===== config.mk =====
export PLATFORM = ihp-sg13g2
export DESIGN_NAME = sys_arr_result_collector
export DESIGN_NICKNAME = d
export VERILOG_FILES = /design/src/rtl/sys_arr_result_collector_pkg.sv /design/src/rtl/sys_arr_col_delay.sv /design/src/rtl/sys_arr_result_collector.sv
export SDC_FILE = /design/constraint.sdc
export NUM_CORES = 1
export LEC_CHECK = 0
export ABC_AREA = 1
export BUFFER_PORTS_ARGS = -buffer_cell sg13g2_buf_4
export CAP_MARGIN = 5
export CELL_PAD_IN_SITES_DETAIL_PLACEMENT = 1
export CELL_PAD_IN_SITES_GLOBAL_PLACEMENT = 1
export CORE_AREA = 24 24 264 196
export DETAILED_ROUTE_END_ITERATION = 10
export DIE_AREA = 0 0 288 220
export HOLD_SLACK_MARGIN = 0.12
export PLACE_DENSITY = 0.62
export SYNTH_ARGS = -nofsm -noshare
export SYNTH_HDL_FRONTEND = slang
export SYNTH_SLANG_ARGS = --single-unit

===== constraint.sdc =====
create_clock -name clock -period 1.4 [get_ports clock]
set_input_delay 0.21 -clock clock [delete_from_list [all_inputs] [get_ports clock]]
set_output_delay 0.21 -clock clock [all_outputs]
set_load 0.01 [all_outputs]

===== src/rtl/sys_arr_result_collector_pkg.sv =====
`default_nettype none
// ============================================================================
// Module      : sys_arr_result_collector_pkg
// Description : Shared width constant and helpers for the result collector.
// Revision    : 1.0 - initial release
// ============================================================================
package sys_arr_result_collector_pkg;

    localparam int SUM_W = 16;

    // Ceiling log2; returns 0 for values of 0 or 1.
    function automatic int clog2(input int value);
        int r;
        r = 0;
        for (int k = 0; k < 31; k++) begin
            if ((1 << r) < value) begin
                r = r + 1;
            end
        end
        return r;
    endfunction

    // Bit offset of column j inside a packed row of w-bit columns.
    function automatic int col_offset(input int j, input int w);
        return j * w;
    endfunction

endpackage
`default_nettype wire


===== src/rtl/sys_arr_col_delay.sv =====
`default_nettype none
// ============================================================================
// Module      : sys_arr_col_delay
// Description : DEPTH-stage {valid, data} register pipe; DEPTH=0 passes through.
// Revision    : 1.0 - initial release
// ============================================================================
module sys_arr_col_delay #(
    parameter int DEPTH = 1,
    parameter int W     = 16
) (
    input  logic         clock,
    input  logic         reset,
    input  logic         valid_i,
    input  logic [W-1:0] data_i,
    output logic         valid_o,
    output logic [W-1:0] data_o
);

    generate
        if (DEPTH == 0) begin : g_wire
            logic w_unused_clk_rst;
            assign w_unused_clk_rst = clock ^ reset;
            assign valid_o          = valid_i;
            assign data_o           = data_i;
        end else begin : g_pipe
            logic [DEPTH-1:0] vld_q;
            logic [W-1:0]     dat_q [DEPTH];

            always_ff @(posedge clock) begin
                if (reset) begin
                    vld_q <= '0;
                    for (int i = 0; i < DEPTH; i++) begin
                        dat_q[i] <= '0;
                    end
                end else begin
                    vld_q[0] <= valid_i;
                    dat_q[0] <= data_i;
                    for (int i = 1; i < DEPTH; i++) begin
                        vld_q[i] <= vld_q[i-1];
                        dat_q[i] <= dat_q[i-1];
                    end
                end
            end

            assign valid_o = vld_q[DEPTH-1];
            assign data_o  = dat_q[DEPTH-1];
        end
    endgenerate

endmodule
`default_nettype wire


===== src/rtl/sys_arr_result_collector.sv =====
`default_nettype none
// ============================================================================
// Module      : sys_arr_result_collector
// Description : Deskews systolic bottom-row results, packs rows, buffers them.
// Revision    : 1.0 - initial release
// ============================================================================
module sys_arr_result_collector
    import sys_arr_result_collector_pkg::*;
#(
    parameter int WIDTH_HEIGHT = 2,
    parameter int SUM_W        = sys_arr_result_collector_pkg::SUM_W,
    parameter int FIFO_DEPTH   = 4,
    parameter int ROWS         = 2
) (
    input  logic                                                  clock,
    input  logic                                                  reset,
    input  logic [SUM_W*WIDTH_HEIGHT-1:0]                         maccout,
    input  logic [WIDTH_HEIGHT-1:0]                               activeout,
    output logic                                                  out_valid,
    input  logic                                                  out_ready,
    output logic [SUM_W*WIDTH_HEIGHT-1:0]                         out_data,
    output logic [((clog2(ROWS) < 1) ? 1 : clog2(ROWS))-1:0]      row_idx,
    output logic                                                  out_last,
    output logic                                                  overflow,
    output logic                                                  skew_err,
    output logic [clog2(FIFO_DEPTH):0]                            fill
);

    localparam int DW = SUM_W * WIDTH_HEIGHT;
    localparam int RW = (clog2(ROWS) < 1) ? 1 : clog2(ROWS);
    localparam int AW = clog2(FIFO_DEPTH);
    localparam int FW = AW + 1;

    logic [WIDTH_HEIGHT-1:0] w_dly_valid;
    logic [DW-1:0]           w_dly_data;

    // Column j waits WIDTH_HEIGHT-1-j cycles so every column lines up with the last one.
    generate
        for (genvar j = 0; j < WIDTH_HEIGHT; j++) begin : g_col
            sys_arr_col_delay #(
                .DEPTH (WIDTH_HEIGHT - 1 - j),
                .W     (SUM_W)
            ) u_dly (
                .clock   (clock),
                .reset   (reset),
                .valid_i (activeout[j]),
                .data_i  (maccout[col_offset(j, SUM_W) +: SUM_W]),
                .valid_o (w_dly_valid[j]),
                .data_o  (w_dly_data[col_offset(j, SUM_W) +: SUM_W])
            );
        end
    endgenerate

    logic [DW-1:0]  mem_q [FIFO_DEPTH];
    logic [RW-1:0]  tag_q [FIFO_DEPTH];
    logic [AW-1:0]  wr_ptr_q;
    logic [AW-1:0]  rd_ptr_q;
    logic [FW-1:0]  fill_q;
    logic [FW-1:0]  fill_d;
    logic [RW-1:0]  row_cnt_q;
    logic [RW-1:0]  row_cnt_d;
    logic           overflow_q;
    logic           skew_err_q;

    logic w_all_valid;
    logic w_skew;
    logic w_full;
    logic w_pop;
    logic w_push;
    logic w_drop;

    assign w_all_valid = &w_dly_valid;
    assign w_skew      = (|w_dly_valid) & ~w_all_valid;
    assign w_full      = (fill_q == FW'(FIFO_DEPTH));
    assign w_pop       = (fill_q != '0) && out_ready;
    // A full FIFO still takes a row when the head leaves in the same cycle.
    assign w_push      = w_all_valid && (!w_full || w_pop);
    assign w_drop      = w_all_valid && w_full && !w_pop;

    always_comb begin
        fill_d    = fill_q;
        row_cnt_d = row_cnt_q;
        if (w_push && !w_pop) begin
            fill_d = fill_q + FW'(1);
        end else if (w_pop && !w_push) begin
            fill_d = fill_q - FW'(1);
        end
        if (w_push) begin
            row_cnt_d = (row_cnt_q == RW'(ROWS - 1)) ? '0 : row_cnt_q + RW'(1);
        end
    end

    always_ff @(posedge clock) begin
        if (reset) begin
            wr_ptr_q   <= '0;
            rd_ptr_q   <= '0;
            fill_q     <= '0;
            row_cnt_q  <= '0;
            overflow_q <= 1'b0;
            skew_err_q <= 1'b0;
        end else begin
            if (w_push) begin
                mem_q[wr_ptr_q] <= w_dly_data;
                tag_q[wr_ptr_q] <= row_cnt_q;
                wr_ptr_q        <= wr_ptr_q + AW'(1);
            end
            if (w_pop) begin
                rd_ptr_q <= rd_ptr_q + AW'(1);
            end
            fill_q    <= fill_d;
            row_cnt_q <= row_cnt_d;
            if (w_drop) begin
                overflow_q <= 1'b1;
            end
            if (w_skew) begin
                skew_err_q <= 1'b1;
            end
        end
    end

    // Head entry is gated so an empty FIFO presents zeros rather than stale data.
    assign out_valid = (fill_q != '0);
    assign out_data  = out_valid ? mem_q[rd_ptr_q] : '0;
    assign row_idx   = out_valid ? tag_q[rd_ptr_q] : '0;
    assign out_last  = (row_idx == RW'(ROWS - 1));
    assign overflow  = overflow_q;
    assign skew_err  = skew_err_q;
    assign fill      = fill_q;

endmodule
`default_nettype wire

==> reports/results.ini, run 1 <==
[yosys]
ys_warn_count = 1
avgSynthCellArea_sq_um = 16.5
synth_ff_type = dfrbpq_1
netlist_instances = 823
synth-seq-cells = 161
yosys.cell_types.count = 23
yosysSeqAreaShare_pct = 58.1
synth.cell_area_sq_mm = 0.0136

[cts]
clk_pin_slew_ns = 0.02
cts_tree = built
clock-root-buffer = buf_8
cts_buffer_depth = 3
insertion_delay_ns = 0.37
numCtsBuffers = 49
cts.htree.levels = 5
clock_sinks = 161

[critical_path]
required_ns = 1.19
reg2regPathDepth = 12
r2r-start = fill[1]$_SDFFE_PP0P_
critical_path_class = reg -> out
crit_end = out_data[7]
end_kind = output port
rrSetupSlack_ns = 0.09
cp_max_fo = 7
rr_endpoint = mem_q[0][11]$_DFFE_PP_
critPathLaunchType = flop
arrival_ns = 1.21

[die]
io_pins = 77
fp.coreArea_sq_mm = 0.0399
die_area_sq_mm = 0.0634
nWellTaps = 0
die_w_microns = 288
start_util_pct = 34.0
fp-row-count = 44
dieHeight_microns = 220

[drt]
dr.first_iter.drc_count = 174
wl_metal4_microns = 92
wire_per_inst_microns = 22.6
drc = 0
drt_wl_total_mm = 27.0
wirelength_metal2_mm = 14.6
route.metal3.wl_mm = 12.3
viasPerCell = 5.00
drt-pass1-iter-count = 4
ant_nets = 0
vias = 5977

[sta]
clock.fmax_mhz = 703
setup_viol = 8
drv_fanout = 1
hold_viol = 0
clock_skew_ns = 0.00893
finalWorstSetupSlack_ns = -0.0224
fin_crit_sh_pct = 102
slew_viol_final = 0
min_period_ns = 1.42
max_slew.worst_pin.slew_ns = 0.319
relSlewSlack_pct = 87.3
rsz0062_at_grt = yes

[cells_and_area]
finalNetCount = 1234
drive_gt1_share_pct = 20.2
fin_util_pct = 47.9
post-route-cell-area_sq_mm = 0.0191
fill_cells = 2686
diodes = 0
syn_to_final_growth_pct = 40.7

[place]
io_buffer_count = 76
place.gp.congestion = 0.486
place_hpwl_mm = 20.2
dpl_cell_area_sq_mm = 0.0160

[min_path]
hp-class = reg -> reg

[outcome]
status = finished, violations left
violations = max-fanout violations, negative setup slack

[power_and_ir_drop]
ir_drop_mv = 25.6
powerDensity_mw_per_mm2 = 757
p_total_mw = 14.5
leakage_nw = 1340

[grt]
grt_overflow_total = 0
gr-usage-all-layers_pct = 5.65
grt_pass1_wl_mm = 42.7
antenna_found_initial = 0
grt_max_degree = 17
grt_pass1_vias = 6726

[flow_run]
maxCapViolCount = 0

==> registers in the layout, indices dropped and copies added (netlist names), named ones only <==
name                      count
row_cnt_q                     1
g_col.u_dly.g_pipe.dat_q     16
rd_ptr_q                      2
tag_q                         4
g_col.u_dly.valid_o           1
overflow                      1
skew_err                      1
fill                          3
wr_ptr_q                      2
mem_q                       128
==> worst min-delay path by stage <==
stage,start,end,slack (ns),cells past startpoint
after floorplan,row_cnt_q$_SDFFE_PP0P_,row_cnt_q$_SDFFE_PP0P_,0.26,1
after global placement,mem_q[1][9]$_DFFE_PP_,mem_q[1][9]$_DFFE_PP_,0.28,2
after detailed placement,mem_q[0][27]$_DFFE_PP_,mem_q[0][27]$_DFFE_PP_,0.28,2
after CTS,mem_q[0][27]$_DFFE_PP_,mem_q[0][27]$_DFFE_PP_,0.29,2
after global routing,mem_q[0][27]$_DFFE_PP_,mem_q[0][27]$_DFFE_PP_,0.30,2
final,mem_q[1][26]$_DFFE_PP_,mem_q[1][26]$_DFFE_PP_,0.28,2
==> where the power goes <==
| part | switching (mW) | internal (mW) |
|---|---|---|
| registers | 0.135 | 6.80 |
| clock network | 1.52 | 3.39 |
| logic | 1.20 | 1.42 |
| total | 2.86 | 11.6 |
==> routing by layer <==
metal,vias up,track usage [%],part of all wire (%)
Metal4,0,0,0.34
Metal3,19,9.78,46
Metal2,2558,13.1,54
Metal1,3400,-,-
Metal5,-,0,0
==> critical path, cell delays in order (launching register included) <==
cell and delay [ns]:
dfrbpq_2 0.23, inv_8 0.05, buf_16 0.08, buf_16 0.08
buf_2 0.07, nand2b_1 0.04, nand3_1 0.09, a21oi_2 0.09
buf_4 0.10
==> area by class of cell <==
cell class	count	area [sq um]	area share (%)
multi-input combinational	522	4760	24.9
inverter	80	463	2.42
timing repair buffer	222	3320	17.4
tie	161	1170	6.11
clock buffer	49	1500	7.87
clock inverter	1	5.44	0.0285
sequential	161	7890	41.3
==> cells in the mapped netlist (2+ instances only) <==
cell type    n  area, sq um
xnor2_1      3         43.5
buf_2       14          127
buf_8       14          330
nand3_1     37          336
nor2_1       2         14.5
buf_4        5         72.6
nor2_2       3         32.7
nand2b_1    66          599
o21ai_1    172         1560
dfrbpq_1   161         7890
a21oi_1     75          680
buf_1       26          189
inv_1       78          425
nand2_1    135          980
nor2b_1     19          172
nand2_2      4         43.5
nor3_1       3         27.2
==> repair_timing <==
item	CTS	global route
hold buffers	36	0
setup endpoints to repair	34	58
resized for setup	95	52
endpoints found under the hold margin	84	0
pin swaps	24	27
setup buffers	3	9
==> placed cells by master (no fill, tap or decap) <==
| master | Yosys | routed |
|---|---|---|
| inv_4 | 1 | 2 |
| inv_1 | 78 | 76 |
| inv_8 | 0 | 1 |
| dfrbpq_2 | 0 | 2 |
| nor2b_1 | 19 | 19 |
| a21oi_2 | 1 | 42 |
| xnor2_1 | 3 | 3 |
| a21oi_1 | 75 | 34 |
| a22oi_1 | 1 | 1 |
| nor3_1 | 3 | 3 |
| nand2b_1 | 66 | 66 |
| buf_1 | 26 | 52 |
| nor2_2 | 3 | 3 |
| nor2_1 | 2 | 2 |
| nand2_1 | 135 | 134 |
| buf_4 | 5 | 75 |
| nand2_2 | 4 | 5 |
| nor3_2 | 1 | 1 |
| inv_2 | 1 | 2 |
| buf_16 | 0 | 21 |
| dfrbpq_1 | 161 | 159 |
| o21ai_1 | 172 | 172 |
| buf_2 | 14 | 16 |
| nand3_1 | 37 | 37 |
| buf_8 | 14 | 71 |
| tiehi | 1 | 161 |
| dlygate4sd3_1 | 0 | 36 |
==> metrics by stage <==
stage / std cells / worst slack [ns] / TNS (ns) / hold slack (ns)
2_1_floorplan: 983 / 0.305 / 0 / 0.262
3_3_place_gp: 1097 / 0.110 / 0 / 0.275
3_5_place_dp: 1098 / 0.0505 / 0 / 0.279
4_1_cts: 1187 / -0.0648 / -1.17 / 0.288
5_1_grt: 1196 / -0.121 / -2.83 / 0.299
6_report: 1196 / -0.0224 / -0.107 / 0.283
==> cell families after synthesis <==
logic type	synth area share, %
AO/OA/AOI/OAI	16.7
XOR/XNOR	0.321
buffers and inverters	8.55
flip-flops	58.1
other	0.0534
AND/OR/NAND/NOR	16.3
Note: power is estimated with default switching activity, not from simulation.
==> inputs of run 2 (changes only) <==
--- a/config.mk
+++ b/config.mk
@@ -15,6 +15,7 @@
 export DIE_AREA = 0 0 288 220
 export HOLD_SLACK_MARGIN = 0.12
 export PLACE_DENSITY = 0.62
+export REMOVE_ABC_BUFFERS = 1
 export SYNTH_ARGS = -nofsm -noshare
 export SYNTH_HDL_FRONTEND = slang
 export SYNTH_SLANG_ARGS = --single-unit
==> run 2 against run 1 <==
The run ends with max-fanout violations unresolved. Clock power is 0.8% higher. Sequential share of layout area is 0.35 points higher. Register-to-register slack better by 0.03 ns. Cell area is 0.84% lower. Sequential cell count stayed put. First-iteration DRC count is 22% lower. Sequential power hardly changed. Critical endpoint is now out_data[14].
==> reports/results.ini, run 2 (same netlist as run 1, synthesis figures left out) <==
[cts]
cts_tree = built  ; unchanged
numCtsBuffers = 49  ; unchanged
cts_buffer_depth = 3  ; unchanged
clk_pin_slew_ns = 0.03  ; was 0.02 ns
clock_sinks = 161  ; unchanged
clock-root-buffer = buf_8  ; unchanged
cts.htree.levels = 5  ; unchanged
insertion_delay_ns = 0.37  ; about the same

[cells_and_area]
syn_to_final_growth_pct = 39.5  ; was 40.7%
diodes = 0  ; unchanged
layout_common_cells = o21ai_1, tiehi, dfrbpq_1  ; unchanged
top_regs = mem_q x128, g_col.u_dly.g_pipe.dat_q x16, tag_q x4  ; unchanged
largest-register = mem_q  ; unchanged
largest_register_ffs = 128  ; unchanged
finalNetCount = 1229  ; was 1234
drive_gt1_share_pct = 20.7  ; was 20.2%
layout_commonest_cell = o21ai_1  ; unchanged
post-route-cell-area_sq_mm = 0.0190  ; was 0.0191 sq mm

[drt]
viasPerCell = 5.10  ; was 5.00
route.metal3.wl_mm = 12.5  ; was 12.3 mm
drt_wl_total_mm = 27.6  ; was 27.0 mm
drt-pass1-iter-count = 4  ; unchanged
wl_metal4_microns = 140  ; was 92 microns
wire_per_inst_microns = 23.2  ; was 22.6 microns
ant_nets = 0  ; unchanged
dr.first_iter.drc_count = 136  ; was 174
drc = 0  ; unchanged
wirelength_metal2_mm = 15.0  ; was 14.6 mm
vias = 6070  ; was 5977

[critical_path]
path_cells = inv_4 > buf_8 > buf_8 > nand2b_1 > nand3_1 > a21oi_2 > buf_8  ; was inv_8 > buf_16 > buf_16 > buf_2 > nand2b_1 > nand3_1 > a21oi_2 > buf_4
path_depth = 7  ; was 8
path_delay_family = buffers and inverters  ; unchanged
end_kind = output port  ; unchanged
required_ns = 1.19  ; about the same
cp_max_fo = 7  ; unchanged
critical-path-slowest-cell = dfrbpq_2  ; unchanged
critical_path_class = reg -> out  ; unchanged
critPathLaunchType = flop  ; unchanged
arrival_ns = 1.16  ; was 1.21 ns
max_stage_delay_ns = 0.20  ; was 0.23 ns
reg2regPathDepth = 9  ; was 12
crit_path_frequent_cell = buf_8  ; was buf_16
crit_buf_inv = 4  ; was 5

[sta]
max_slew.worst_pin.slew_ns = 0.281  ; was 0.319 ns
drv_fanout = 1  ; unchanged
min_period_ns = 1.37  ; was 1.42 ns
setup_viol = 0  ; was 8
hold_viol = 0  ; unchanged
clock_skew_ns = 0.00763  ; was 0.00893 ns
rsz0062_at_grt = yes  ; unchanged
clock.fmax_mhz = 729  ; was 703 MHz
fin_crit_sh_pct = 98.0  ; was 102%
hold_slack_ns = 0.202  ; was 0.283 ns
relSlewSlack_pct = 88.8  ; was 87.3%
slew_viol_final = 0  ; unchanged

[min_path]
whs_path_depth = 5  ; was 2
hp-class = in -> reg  ; was reg -> reg

[place]
place_hpwl_mm = 20.4  ; was 20.2 mm
dpl_cell_area_sq_mm = 0.0160  ; about the same
io_buffer_count = 76  ; unchanged
place.gp.congestion = 0.486  ; about the same

[grt]
gr-usage-all-layers_pct = 5.76  ; was 5.65%
grt_pass1_vias = 6685  ; was 6726
grt_overflow_total = 0  ; unchanged
grt_pass1_wl_mm = 43.5  ; was 42.7 mm
antenna_found_initial = 0  ; unchanged
grt_max_degree = 17  ; unchanged

[power_and_ir_drop]
powerDensity_mw_per_mm2 = 759  ; was 757 mW/mm^2
leakage_nw = 1350  ; was 1340 nW
ir_drop_mv = 10.9  ; was 25.6 mV
p_total_mw = 14.4  ; was 14.5 mW

[die]
nWellTaps = 0  ; unchanged
fp.coreArea_sq_mm = 0.0399  ; unchanged
dieHeight_microns = 220  ; unchanged
die_w_microns = 288  ; unchanged
start_util_pct = 34.0  ; unchanged
fp-row-count = 44  ; unchanged
die_area_sq_mm = 0.0634  ; unchanged
io_pins = 77  ; unchanged

[outcome]
status = finished, violations left  ; unchanged
violations = max-fanout violations  ; was max-fanout violations, negative setup slack

[flow_run]
maxCapViolCount = 0  ; unchanged

==> run 2: cell types whose count changed in the layout (fill, tap and decap cells not counted), sizes merged <==
cell / before / now
dlygate4sd3: 36 / 35
buf: 235 / 231
==> run 2: worst paths after layout <==
path                     startpoint                      to  slack [ns]
min                           reset   mem_q[2][4]$_DFFE_PP_        0.20
max reg2reg    fill[1]$_SDFFE_PP0P_   mem_q[1][6]$_DFFE_PP_        0.12
max                            flop            out_data[14]        0.03
min reg2reg  mem_q[1][21]$_DFFE_PP_  mem_q[1][21]$_DFFE_PP_        0.28
==> run 2: layout make-up <==
type / count / area [sq um]
clock buffers: 49 / 1500
clock inverters: 1 / 5.44
fillers: 2683 / 21000
inverters: 80 / 466
multi-input cells: 522 / 4720
flip-flops and latches: 161 / 7890
tie cells: 161 / 1170
repair buffers: 217 / 3190
==> run 2: through the flow <==
step	std cells	TNS, ns	setup slack [ns]	utilization [%]
global route	1191	-1.87	-0.0934	47.5
detailed placement	1100	0	0.0841	40.1
CTS	1187	-0.0342	-0.0128	46.4
global placement	1100	0	0.0806	40.1
finish	1191	0	0.0286	47.5
floorplan	924	-84.09	-0.882	-
==> run 2: metal layers <==
layer / global-route usage (%) / vias up / part of all wire (%)
Metal5: 0 / - / 0
Metal4: 0.00678 / 0 / 0.51
Metal2: 13.6 / 2647 / 54
Metal3: 9.80 / 30 / 45
Metal1: - / 3393 / -
==> run 2: repair_timing <==
| item | in CTS | in global routing |
|---|---|---|
| setup buffers | 2 | 4 |
| endpoints found under the setup margin | 34 | 42 |
| pin swaps | 15 | 15 |
| hold buffers | 35 | 0 |
| hold endpoints to repair | 84 | 0 |
| gates resized for setup | 90 | 63 |
==> run 2: worst min-delay path, delay by kind of cell <==
family / cells / cell delay, ns
AO/OA/AOI/OAI: 1 / 0.05
AND/OR/NAND/NOR: 2 / 0.10
buffers and inverters: 2 / 0.16
==> run 2: power breakdown <==
group	switching (mW)	internal, mW
Sequential	0.133	6.80
Combinational	1.19	1.32
Clock	1.56	3.39
==> inputs of run 3 (changes only) <==
==> constraint.sdc (replaced) <==
create_clock -name clock -period 1.5 [get_ports clock]
set_input_delay 0.225 -clock clock [delete_from_list [all_inputs] [get_ports clock]]
set_output_delay 0.225 -clock clock [all_outputs]
set_load 0.01 [all_outputs]
==> run 3 against run 2 <==
The run still ends with max-fanout violations unresolved. Sequential share of layout area is 0.69 points higher. Clock skew is 0.00066 ns higher. Via count is 1.2% lower. Die area stayed put. Clock-buffer cell count stayed put. Register-to-register slack better by 0.04 ns. Cell area is 1.6% lower. Sequential power is 6.5% lower. Critical path type unchanged. Critical endpoint is now out_data[16].
==> reports/results.ini, run 3 (same netlist as run 1, synthesis figures left out) <==
[grt]
grt_pass1_vias = 6738  ; was 6685
antenna_found_initial = 0  ; unchanged
grt_pass1_wl_mm = 43.0  ; was 43.5 mm
grt_overflow_total = 0  ; unchanged
grt_max_degree = 17  ; unchanged
gr-usage-all-layers_pct = 5.72  ; was 5.76%

[drt]
viasPerCell = 5.01  ; was 5.10
wire_per_inst_microns = 22.7  ; was 23.2 microns
dr.first_iter.drc_count = 120  ; was 136
drt_wl_total_mm = 27.2  ; was 27.6 mm
ant_nets = 0  ; unchanged
vias = 5997  ; was 6070
drc = 0  ; unchanged
drt-pass1-iter-count = 4  ; unchanged

[cts]
cts_buffer_depth = 3  ; unchanged
clock-root-buffer = buf_8  ; unchanged
numCtsBuffers = 49  ; unchanged
cts.htree.levels = 5  ; unchanged
clk_pin_slew_ns = 0.03  ; about the same
cts_tree = built  ; unchanged
insertion_delay_ns = 0.37  ; about the same
clock_sinks = 161  ; unchanged

[sta]
setup_viol = 0  ; unchanged
hold_viol = 0  ; unchanged
clock.fmax_mhz = 714
rsz0062_at_grt = yes  ; unchanged
min_period_ns = 1.40
hold_slack_ns = 0.283  ; was 0.202 ns
relSlewSlack_pct = 88.3  ; was 88.8%
fin_crit_sh_pct = 93.3
slew_viol_final = 0  ; unchanged
max_slew.worst_pin.slew_ns = 0.293  ; was 0.281 ns
clock_skew_ns = 0.00829  ; was 0.00763 ns
drv_fanout = 1  ; unchanged

[cells_and_area]
syn_to_final_growth_pct = 37.3  ; was 39.5%
largest_register_ffs = 128  ; unchanged
diodes = 0  ; unchanged
layout_common_cells = o21ai_1, tiehi, dfrbpq_1  ; unchanged
largest-register = mem_q  ; unchanged
post-route-cell-area_sq_mm = 0.0187  ; was 0.0190 sq mm
layout_commonest_cell = o21ai_1  ; unchanged
drive_gt1_share_pct = 18.5  ; was 20.7%
top_regs = mem_q x128, g_col.u_dly.g_pipe.dat_q x16, tag_q x4  ; unchanged
finalNetCount = 1235  ; was 1229

[die]
io_pins = 77  ; unchanged
die_area_sq_mm = 0.0634  ; unchanged
nWellTaps = 0  ; unchanged
die_w_microns = 288  ; unchanged
dieHeight_microns = 220  ; unchanged
start_util_pct = 34.0  ; unchanged
fp.coreArea_sq_mm = 0.0399  ; unchanged
fp-row-count = 44  ; unchanged

[critical_path]
r2r-start = fill[0]$_SDFFE_PP0P_  ; was fill[1]$_SDFFE_PP0P_
cp_max_fo = 8  ; was 7
end_kind = output port  ; unchanged
critPathLaunchType = flop  ; unchanged
critical_path_class = reg -> out  ; unchanged
required_ns = 1.27  ; was 1.19 ns
max_stage_delay_ns = 0.20  ; about the same
path_cells = inv_4 > buf_1 > nand3_1 > a21oi_2 > buf_4  ; was inv_4 > buf_8 > buf_8 > nand2b_1 > nand3_1 > a21oi_2 > buf_8
reg2regPathDepth = 9  ; unchanged
arrival_ns = 1.17  ; was 1.16 ns
rr_endpoint = mem_q[2][27]$_DFFE_PP_  ; was mem_q[1][6]$_DFFE_PP_
rrSetupSlack_ns = 0.16  ; was 0.12 ns
critical-path-slowest-cell = buf_1  ; was dfrbpq_2

[min_path]
worstHoldEndpoint = row_cnt_q$_SDFFE_PP0P_  ; was mem_q[2][4]$_DFFE_PP_
hold_start = row_cnt_q$_SDFFE_PP0P_  ; was reset
whs_path_depth = 1  ; was 5
hp-class = reg -> reg  ; was in -> reg

[place]
place.gp.congestion = 0.482  ; was 0.486
place_hpwl_mm = 20.4  ; about the same
dpl_cell_area_sq_mm = 0.0159  ; was 0.0160 sq mm
io_buffer_count = 76  ; unchanged

[power_and_ir_drop]
ir_drop_mv = 17.1  ; was 10.9 mV
powerDensity_mw_per_mm2 = 707  ; was 759 mW/mm^2
leakage_nw = 1360  ; was 1350 nW

[flow_run]
maxCapViolCount = 0  ; unchanged

[outcome]
status = finished, violations left  ; unchanged
violations = max-fanout violations  ; unchanged

run 3: changes by cell type in the layout (fill, tap and decap cells not counted), sizes merged:
cell         change
dlygate4sd3      +4
buf              +2
run 3: area by class of cell:
type	instances	area, sq um
flip-flops and latches	161	7900
repair buffers	223	2950
inverters	80	455
tie cells	161	1170
clock buffers	49	1500
fillers	2704	21300
clock inverters	1	5.44
multi-input cells	522	4670
run 3: worst max path at each step:
| stage | from | end | slack, ns | depth (start not counted) |
|---|---|---|---|---|
| finish | flop | out_data[16] | 0.10 | 5 |
| CTS | fill[1]$_SDFFE_PP0P_ | out_data[20] | -0.002 | 7 |
| floorplan | fill[0]$_SDFFE_PP0P_ | mem_q[1][0]$_DFFE_PP_ | -0.78 | 6 |
| global route | flop | out_data[16] | -0.01 | 5 |
| detailed placement | fill[0]$_SDFFE_PP0P_ | out_data[4] | 0.11 | 7 |
| global placement | fill[0]$_SDFFE_PP0P_ | out_data[4] | 0.12 | 7 |
run 3: timing repair:
| action | in CTS | in global routing |
|---|---|---|
| setup endpoints to repair | 34 | 41 |
| pin swaps | 2 | 14 |
| setup buffers | 1 | 8 |
| hold buffers | 38 | 1 |
| endpoints found under the hold margin | 77 | 1 |
| gates resized for setup | 48 | 51 |
run 3: worst max-delay path: cells and delay by family (launching register included):
kind / cells / cell delay, ns
AOI/OAI and AO/OA: 1 / 0.10
buffers and inverters: 3 / 0.36
DFF: 1 / 0.19
and+or+nand+nor: 1 / 0.16
run 3: per-stage QoR:
stage	util (%)	power, mW	TNS, ns	worst slack (ns)	instances
5_1_grt	46.7	13.8	-0.0367	-0.0102	1197
4_1_cts	45.8	13.1	-0.00160	-0.00160	1189
2_1_floorplan	-	7.38	-71.46	-0.782	924
3_3_place_gp	40.0	8.25	0	0.123	1100
3_5_place_dp	40.0	8.27	0	0.106	1100
6_report	46.7	13.2	0	0.100	1197
run 3: where the power goes:
group          switching, mW  total [mW]  internal (mW)
logic                   1.04        2.11           1.07
clock network           1.45        4.61           3.16
registers              0.129        6.48           6.35
total                   2.61        13.2           10.6
run 3: routing by layer:
| layer | wire length [microns] | up-vias | GRT usage [%] |
|---|---|---|---|
| Metal2 | 14800 | 2577 | 13.5 |
| Metal3 | 12400 | 17 | 9.75 |
| Metal5 | 0 | - | 0 |
| Metal4 | 72 | 0 | 0 |
| Metal1 | - | 3403 | - |
